==> src/rtl/ahb_dma_cfg_master_if.sv <==
// Command handshake and AHB-Lite initiator signals of the DMA configuration master.
// Handshake: a command transfers on a rising hclk edge where cmd_valid && cmd_ready.
interface ahb_dma_cfg_master_if;
    logic        cmd_valid;
    logic        cmd_ready;
    logic [31:0] cmd_saddr;
    logic [31:0] cmd_daddr;
    logic [13:0] cmd_number;
    logic        busy;
    logic        done_pulse;
    logic        err_pulse;
    logic [31:0] haddr;
    logic [1:0]  htrans;
    logic        hwrite;
    logic [2:0]  hsize;
    logic [31:0] hwdata;
    logic [31:0] hrdata;
    logic        hready;
    logic        hresp;

    modport master (
        input  cmd_valid, cmd_saddr, cmd_daddr, cmd_number, hrdata, hready, hresp,
        output cmd_ready, busy, done_pulse, err_pulse, haddr, htrans, hwrite, hsize, hwdata
    );

    modport slave (
        output cmd_valid, cmd_saddr, cmd_daddr, cmd_number, hrdata, hready, hresp,
        input  cmd_ready, busy, done_pulse, err_pulse, haddr, htrans, hwrite, hsize, hwdata
    );
endinterface

==> src/rtl/ahb_dma_cfg_master.sv <==
// Programs the DMA register bank with four AHB writes, then polls start until it clears.
// Optional poll timeout is enabled by defining DMA_CFG_POLL_TIMEOUT_EN.
module ahb_dma_cfg_master #(
    parameter logic [31:0] BASE_ADDR      = 32'h0000_0000,
    parameter int unsigned POLL_GAP       = 4,
    parameter int unsigned TIMEOUT_CYCLES = 1024
) (
    input  logic                        hclk,
    input  logic                        hreset,
    ahb_dma_cfg_master_if.master        bus,
    output logic [3:0]                  o_dbg_state
);
    typedef enum logic [3:0] {
        S_IDLE  = 4'd0,
        S_ADDR  = 4'd1,
        S_DATA  = 4'd2,
        S_PADDR = 4'd3,
        S_PDATA = 4'd4,
        S_GAP   = 4'd5,
        S_DONE  = 4'd6,
        S_ERR   = 4'd7
    } state_t;

    localparam logic [1:0]  HTRANS_IDLE   = 2'b00;
    localparam logic [1:0]  HTRANS_NONSEQ = 2'b10;
    localparam logic [7:0]  LP_GAP        = 8'(POLL_GAP);
    localparam logic [15:0] LP_TMO        = 16'(TIMEOUT_CYCLES);
    localparam logic [31:0] START_ADDR    = BASE_ADDR + 32'hC;

    state_t      r_state;
    logic [1:0]  r_idx;
    logic [31:0] r_saddr;
    logic [31:0] r_daddr;
    logic [13:0] r_number;
    logic [7:0]  r_gap_cnt;
    logic [31:0] r_haddr;
    logic [1:0]  r_htrans;
    logic        r_hwrite;
    logic [31:0] r_hwdata;
    logic        r_busy;
    logic        r_done;
    logic        r_err;

    logic [1:0]  w_idx_inc;
    logic [31:0] w_wdata;
    logic        w_timeout;
    logic        w_unused_ok;

    assign w_idx_inc   = r_idx + 2'd1;
    assign w_unused_ok = &{1'b0, bus.hrdata[31:1], LP_TMO};

    always_comb begin
        w_wdata = 32'h0000_0001;
        case (r_idx)
            2'd0:    w_wdata = r_saddr;
            2'd1:    w_wdata = r_daddr;
            2'd2:    w_wdata = {18'd0, r_number};
            default: w_wdata = 32'h0000_0001;
        endcase
    end

`ifdef DMA_CFG_POLL_TIMEOUT_EN
    logic [15:0] r_tmo_cnt;
    assign w_timeout = (r_tmo_cnt >= LP_TMO);
`else
    assign w_timeout = 1'b0;
`endif

    always_ff @(posedge hclk or posedge hreset) begin
        if (hreset) begin
            r_state   <= S_IDLE;
            r_idx     <= 2'd0;
            r_saddr   <= 32'd0;
            r_daddr   <= 32'd0;
            r_number  <= 14'd0;
            r_gap_cnt <= 8'd0;
            r_haddr   <= 32'd0;
            r_htrans  <= HTRANS_IDLE;
            r_hwrite  <= 1'b0;
            r_hwdata  <= 32'd0;
            r_busy    <= 1'b0;
            r_done    <= 1'b0;
            r_err     <= 1'b0;
`ifdef DMA_CFG_POLL_TIMEOUT_EN
            r_tmo_cnt <= 16'd0;
`endif
        end else begin
            case (r_state)
                S_IDLE: begin
                    if (bus.cmd_valid) begin
                        r_saddr  <= bus.cmd_saddr;
                        r_daddr  <= bus.cmd_daddr;
                        r_number <= bus.cmd_number;
                        r_idx    <= 2'd0;
                        r_haddr  <= BASE_ADDR;
                        r_htrans <= HTRANS_NONSEQ;
                        r_hwrite <= 1'b1;
                        r_busy   <= 1'b1;
                        r_state  <= S_ADDR;
                    end
                end
                S_ADDR: begin
                    if (bus.hready) begin
                        r_htrans <= HTRANS_IDLE;
                        r_hwrite <= 1'b0;
                        r_hwdata <= w_wdata;
                        r_state  <= S_DATA;
                    end
                end
                S_DATA: begin
                    if (bus.hready) begin
                        r_hwdata <= 32'd0;
                        if (bus.hresp) begin
                            r_err   <= 1'b1;
                            r_state <= S_ERR;
                        end else if (r_idx != 2'd3) begin
                            r_idx    <= w_idx_inc;
                            r_haddr  <= BASE_ADDR + {28'd0, w_idx_inc, 2'b00};
                            r_htrans <= HTRANS_NONSEQ;
                            r_hwrite <= 1'b1;
                            r_state  <= S_ADDR;
                        end else begin
                            r_haddr  <= START_ADDR;
                            r_htrans <= HTRANS_NONSEQ;
                            r_hwrite <= 1'b0;
                            r_state  <= S_PADDR;
                        end
                    end
                end
                S_PADDR: begin
                    if (bus.hready) begin
                        r_htrans <= HTRANS_IDLE;
                        r_state  <= S_PDATA;
                    end
                end
                S_PDATA: begin
                    if (bus.hready) begin
                        if (bus.hresp) begin
                            r_err   <= 1'b1;
                            r_state <= S_ERR;
                        end else if (bus.hrdata[0]) begin
                            r_gap_cnt <= LP_GAP;
                            r_state   <= S_GAP;
                        end else begin
                            r_done  <= 1'b1;
                            r_state <= S_DONE;
                        end
                    end
                end
                // Timeout is only honoured here so a poll transfer is never cut short.
                S_GAP: begin
                    if (w_timeout) begin
                        r_err   <= 1'b1;
                        r_state <= S_ERR;
                    end else if (r_gap_cnt <= 8'd1) begin
                        r_haddr  <= START_ADDR;
                        r_htrans <= HTRANS_NONSEQ;
                        r_hwrite <= 1'b0;
                        r_state  <= S_PADDR;
                    end else begin
                        r_gap_cnt <= r_gap_cnt - 8'd1;
                    end
                end
                S_DONE: begin
                    r_done  <= 1'b0;
                    r_busy  <= 1'b0;
                    r_state <= S_IDLE;
                end
                S_ERR: begin
                    r_err   <= 1'b0;
                    r_busy  <= 1'b0;
                    r_state <= S_IDLE;
                end
                default: r_state <= S_IDLE;
            endcase
`ifdef DMA_CFG_POLL_TIMEOUT_EN
            if (r_state == S_DATA) begin
                r_tmo_cnt <= 16'd0;
            end else if ((r_state == S_PADDR || r_state == S_PDATA || r_state == S_GAP) &&
                         r_tmo_cnt != 16'hFFFF) begin
                r_tmo_cnt <= r_tmo_cnt + 16'd1;
            end
`endif
        end
    end

    assign bus.cmd_ready  = (r_state == S_IDLE);
    assign bus.busy       = r_busy;
    assign bus.done_pulse = r_done;
    assign bus.err_pulse  = r_err;
    assign bus.haddr      = r_haddr;
    assign bus.htrans     = r_htrans;
    assign bus.hwrite     = r_hwrite;
    assign bus.hsize      = 3'b010;
    assign bus.hwdata     = r_hwdata;
    assign o_dbg_state    = r_state;
endmodule

==> src/flat_wrapper.sv <==
// flat-port wrapper written by rule: the top's interface ports become plain ports
module ahb_dma_cfg_master_flat 
#(
    parameter logic [31:0] BASE_ADDR      = 32'h0000_0000,
    parameter int unsigned POLL_GAP       = 4,
    parameter int unsigned TIMEOUT_CYCLES = 1024
)
  (hclk, hreset, o_dbg_state, bus_cmd_valid, bus_cmd_saddr, bus_cmd_daddr, bus_cmd_number, bus_hrdata, bus_hready, bus_hresp, bus_cmd_ready, bus_busy, bus_done_pulse, bus_err_pulse, bus_haddr, bus_htrans, bus_hwrite, bus_hsize, bus_hwdata);
  ahb_dma_cfg_master_if bus_i ();
  input  logic hclk;
  input  logic hreset;
  output logic [3:0] o_dbg_state;
  input wire logic [$bits(bus_i.cmd_valid)-1:0] bus_cmd_valid;
  input wire logic [$bits(bus_i.cmd_saddr)-1:0] bus_cmd_saddr;
  input wire logic [$bits(bus_i.cmd_daddr)-1:0] bus_cmd_daddr;
  input wire logic [$bits(bus_i.cmd_number)-1:0] bus_cmd_number;
  input wire logic [$bits(bus_i.hrdata)-1:0] bus_hrdata;
  input wire logic [$bits(bus_i.hready)-1:0] bus_hready;
  input wire logic [$bits(bus_i.hresp)-1:0] bus_hresp;
  output wire logic [$bits(bus_i.cmd_ready)-1:0] bus_cmd_ready;
  output wire logic [$bits(bus_i.busy)-1:0] bus_busy;
  output wire logic [$bits(bus_i.done_pulse)-1:0] bus_done_pulse;
  output wire logic [$bits(bus_i.err_pulse)-1:0] bus_err_pulse;
  output wire logic [$bits(bus_i.haddr)-1:0] bus_haddr;
  output wire logic [$bits(bus_i.htrans)-1:0] bus_htrans;
  output wire logic [$bits(bus_i.hwrite)-1:0] bus_hwrite;
  output wire logic [$bits(bus_i.hsize)-1:0] bus_hsize;
  output wire logic [$bits(bus_i.hwdata)-1:0] bus_hwdata;
  assign bus_i.cmd_valid = bus_cmd_valid;
  assign bus_i.cmd_saddr = bus_cmd_saddr;
  assign bus_i.cmd_daddr = bus_cmd_daddr;
  assign bus_i.cmd_number = bus_cmd_number;
  assign bus_i.hrdata = bus_hrdata;
  assign bus_i.hready = bus_hready;
  assign bus_i.hresp = bus_hresp;
  assign bus_cmd_ready = bus_i.cmd_ready;
  assign bus_busy = bus_i.busy;
  assign bus_done_pulse = bus_i.done_pulse;
  assign bus_err_pulse = bus_i.err_pulse;
  assign bus_haddr = bus_i.haddr;
  assign bus_htrans = bus_i.htrans;
  assign bus_hwrite = bus_i.hwrite;
  assign bus_hsize = bus_i.hsize;
  assign bus_hwdata = bus_i.hwdata;
  ahb_dma_cfg_master #(.BASE_ADDR(BASE_ADDR), .POLL_GAP(POLL_GAP), .TIMEOUT_CYCLES(TIMEOUT_CYCLES)) u_core (.hclk(hclk), .hreset(hreset), .bus(bus_i), .o_dbg_state(o_dbg_state));
endmodule
==> config.mk <==
export PLATFORM = asap7
export DESIGN_NAME = ahb_dma_cfg_master_flat
export DESIGN_NICKNAME = d
export VERILOG_FILES = /design/src/rtl/ahb_dma_cfg_master_if.sv /design/src/rtl/ahb_dma_cfg_master.sv /design/src/flat_wrapper.sv
export SDC_FILE = /design/constraint.sdc
export NUM_CORES = 1
export LEC_CHECK = 0
export ABC_AREA = 1
export BUFFER_PORTS_ARGS = -buffer_cell BUFx2_ASAP7_75t_R
export CORE_ASPECT_RATIO = 0.75
export CORE_MARGIN = 2
export CORE_UTILIZATION = 45
export CORNER = TC
export DETAILED_ROUTE_END_ITERATION = 16
export PLACE_DENSITY = 0.7
export SLEW_MARGIN = 20
export SYNTH_ARGS = -nofsm -noshare
export SYNTH_HDL_FRONTEND = slang
export SYNTH_SLANG_ARGS = --single-unit
==> constraint.sdc <==
# times in ps, capacitances in fF
create_clock -name hclk -period 1090 [get_ports hclk]
set_input_delay 109 -clock hclk [delete_from_list [all_inputs] [get_ports hclk]]
set_output_delay 109 -clock hclk [all_outputs]
set_load 1 [all_outputs]
==> summary.txt <==
Die
  – DIE WIDTH: 21.2 um
  – Die H: 16.9 um
  – Initial Util: 0.460
  – I/O pin total: 193
  – Num rows: 47
  – Placeable Area: 217 um2
  – Full die area: 359 um2

Critical path
  – Worst Setup End Kind: register
  – Setup crit end: u_core.r_number[1]$_DFFE_PP0P_
  – Worst path cell trace: NAND3x2, NOR2x2, BUFx3, BUFx16f, BUFx16f, NOR2x1, AO21x1
  – Crit path from: u_core.o_dbg_state[1]$_DFFE_PP0P_
  – Worst Path Arrival: 514 ps
  – CP Max Fanout: 34
  – Reg2Reg Setup Slack: 639 ps
  – Reg2reg end: u_core.r_number[1]$_DFFE_PP0P_
  – Sum of buffers and inverters on the critical path: 3
  – CP dominant cell by count: BUFx16f
  – Crit path kind: reg2reg
  – Reg2Reg Depth: 7
  – Critical R2R Launch: u_core.o_dbg_state[1]$_DFFE_PP0P_
  – Largest stage delay, worst path: 113 ps
  – WP depth: 7
  – CP max-delay cell: DFFASRHQNx1
  – Setup crit start kind: register
  – Worst EP required: 1153 ps
  – Top delay family on crit path: simple AND/OR/NAND/NOR gates

Global routing
  – Gr ovfl total: 0
  – First-pass GRT wire length: 3.28 mm
  – M2 Usage GRT: 0.162
  – M3 Resource Use GR: 0.120
  – Grt peak-use layer: M2
  – Number of global-route vias before repair: 6000
  – Tot GR Track Use: 0.0719
  – Pin count of the biggest net entering global routing: 69
  – M4 GRT Util: 0.0440

Yosys
  – Post-synthesis cell count: 719
  – Mean Syn Cell Area: 0.139 um2
  – Main synth FF type: DFFASRHQNx1
  – Register area share after synthesis: 0.493
  – Flops & latches, synth: 130
  – Yosys Warn Count: 1
  – Synthesized area: 100 um2
  – Synth unique cells: 31
  – Async SR Flop Fraction: 1.00

CTS
  – Max Buffers Root-to-Sink: 2
  – Post_cts resized: 0
  – Clk pin slew, worst setup/hold paths: 17 ps
  – CTS tree: built
  – Num CTS Buffers: 17
  – Later-pin clock latency in the skew report: 84 ps
  – Hold_buf cts: 0
  – Root Buffer: BUFx4
  – Clock sink total: 130
  – H-tree depth: 4
  – Post-CTS setup buffers: 0

STA
  – Clk_skew: 5.12 ps
  – Fmax: 2220 MHz
  – Final min period: 451 ps
  – Final Max Tran Viols: 0
  – Worst-margin pin slew: 200 ps
  – Tcrit/Tclk final: 0.414
  – Slew HR: 0.376
  – RSZ-0062 raised after global routing: no
  – Final hold viol count: 0
  – Final setup fails: 0
  – Fin Setup TNS: 0 ps

Run
  – Max_cap viols: 0

Run status
  – Status: completed

Route
  – Routed wire length: 2.11 mm
  – Vias: 6535
  – Wire length per cell: 1.97 um
  – DR pass1 iterations: 4
  – Drt via density: 6.11
  – Post-route ant nets: 0
  – 1st-iter DRT viols: 134
  – DRC viols: 0

Final layout
  – Share of cells above drive strength 1: 0.209
  – Fin cells: 1070
  – Nets: 1078
  – Fin area: 119 um2
  – Commonest non-fill, non-tap cells in the layout: TIEHIx1 (131), DFFASRHQNx1 (130), BUFx2 (126), INVx1 (123), NOR2x1 (93)
  – Antenna diodes: 0
  – Layout area overhead: 19.4%
  – Most common cell after layout, fill and taps aside: TIEHIx1
  – Fin util: 0.550

Place
  – Placed Area: 114 um2
  – Gpl congestion: 0.535
  – Post-DP HPWL: 1.55 mm
  – PortBufs: 126
  – Cells after DPL: 1036

Hold path
  – Worst Hold Class: in2reg

Power
  – PwrDens: 6180 nW/um2
  – LEAKAGE: 74.4 nW
  – Max IR drop VDD: 1.59 mV
==> cell families after synthesis <==
group | count (synthesis) | share of synthesized area
buffers and inverters | 199 | 0.116
AOI/OAI and AO/OA | 195 | 0.207
and+or+nand+nor | 191 | 0.181
DFF | 130 | 0.493
xor gates and xnor gates | 2 | 0.00321
other | 2 | 0.000875
==> worst reg2reg max path, stage delays in order (launching register included) <==
cell and delay [ps]:
DFFASRHQNx1 113, NAND3x2 66, NOR2x2 71, BUFx3 60, BUFx16f 25, BUFx16f 55
NOR2x1 25, AO21x1 18
==> stage by stage <==
stage	hold slack (ps)	total power, mW	worst slack [ps]
after floorplan	54.8	0.552	631
after global placement	57.0	0.591	647
after detailed placement	58.4	0.594	647
after CTS	42.2	0.740	642
after global routing	38.4	0.770	623
final	44.9	0.738	639
==> final cells by class <==
class	count	area, um2
Clock inverter	12	1.18
Sequential cell	130	49.3
Tap cell	94	2.74
Multi-Input combinational cell	388	39.1
Tie cell	165	7.22
Inverter	130	5.95
Timing Repair Buffer	131	10.1
Clock buffer	20	3.95
Fill cell	1227	97.8
==> routing by layer <==
layer	vias up	wire (um)
M1	2553	-
M2	3495	840
M3	377	866
M4	110	268
M5	0	136
M6	0	0
M7	-	0
==> worst min-delay path by stage <==
stage,start,end,depth (start not counted)
after global routing,bus_cmd_daddr[24],u_core.r_daddr[24]$_DFFE_PP0P_,2
final,bus_cmd_saddr[10],u_core.r_saddr[10]$_DFFE_PP0P_,2
after CTS,bus_cmd_daddr[8],u_core.r_daddr[8]$_DFFE_PP0P_,2
after global placement,u_core.bus.done_pulse$_DFFE_PP0P_,u_core.bus.done_pulse$_DFFE_PP0P_,1
after floorplan,u_core.bus.done_pulse$_DFFE_PP0P_,u_core.bus.done_pulse$_DFFE_PP0P_,1
after detailed placement,u_core.bus.done_pulse$_DFFE_PP0P_,u_core.bus.done_pulse$_DFFE_PP0P_,1
==> sequential cells by signal, summed over array words and instances (netlist names), 2 cells and up <==
| signal | cells |
|---|---|
| u_core.bus.hwdata | 32 |
| u_core.r_daddr | 32 |
| u_core.r_saddr | 32 |
| u_core.r_number | 14 |
| u_core.r_gap_cnt | 8 |
| u_core.o_dbg_state | 3 |
| u_core.bus.haddr | 2 |
| u_core.r_idx | 2 |
==> power by group <==
part / total [mW] / leakage, nW / switching, mW / internal (mW)
combinational: 0.319 / 45.5 / 0.175 / 0.144
clock: 0.145 / 7.34 / 0.0641 / 0.0810
sequential: 0.275 / 21.6 / 0.0494 / 0.225
==> Yosys cell counts (7+ instances only) <==
| master | number | area, um2 |
|---|---|---|
| INVx1 | 124 | 5.42 |
| OA21x2 | 11 | 1.12 |
| NOR2x1 | 93 | 8.14 |
| BUFx3 | 14 | 1.22 |
| DFFASRHQNx1 | 130 | 49.3 |
| OAI21x1 | 35 | 4.08 |
| NOR2x2 | 7 | 1.02 |
| AND3x1 | 13 | 1.14 |
| BUFx2 | 50 | 3.65 |
| AOI21x1 | 16 | 1.87 |
| AO22x1 | 37 | 4.86 |
| NAND2x1 | 55 | 4.81 |
| AO21x1 | 90 | 7.87 |
No activity file was read; power rests on OpenSTA's default activity.
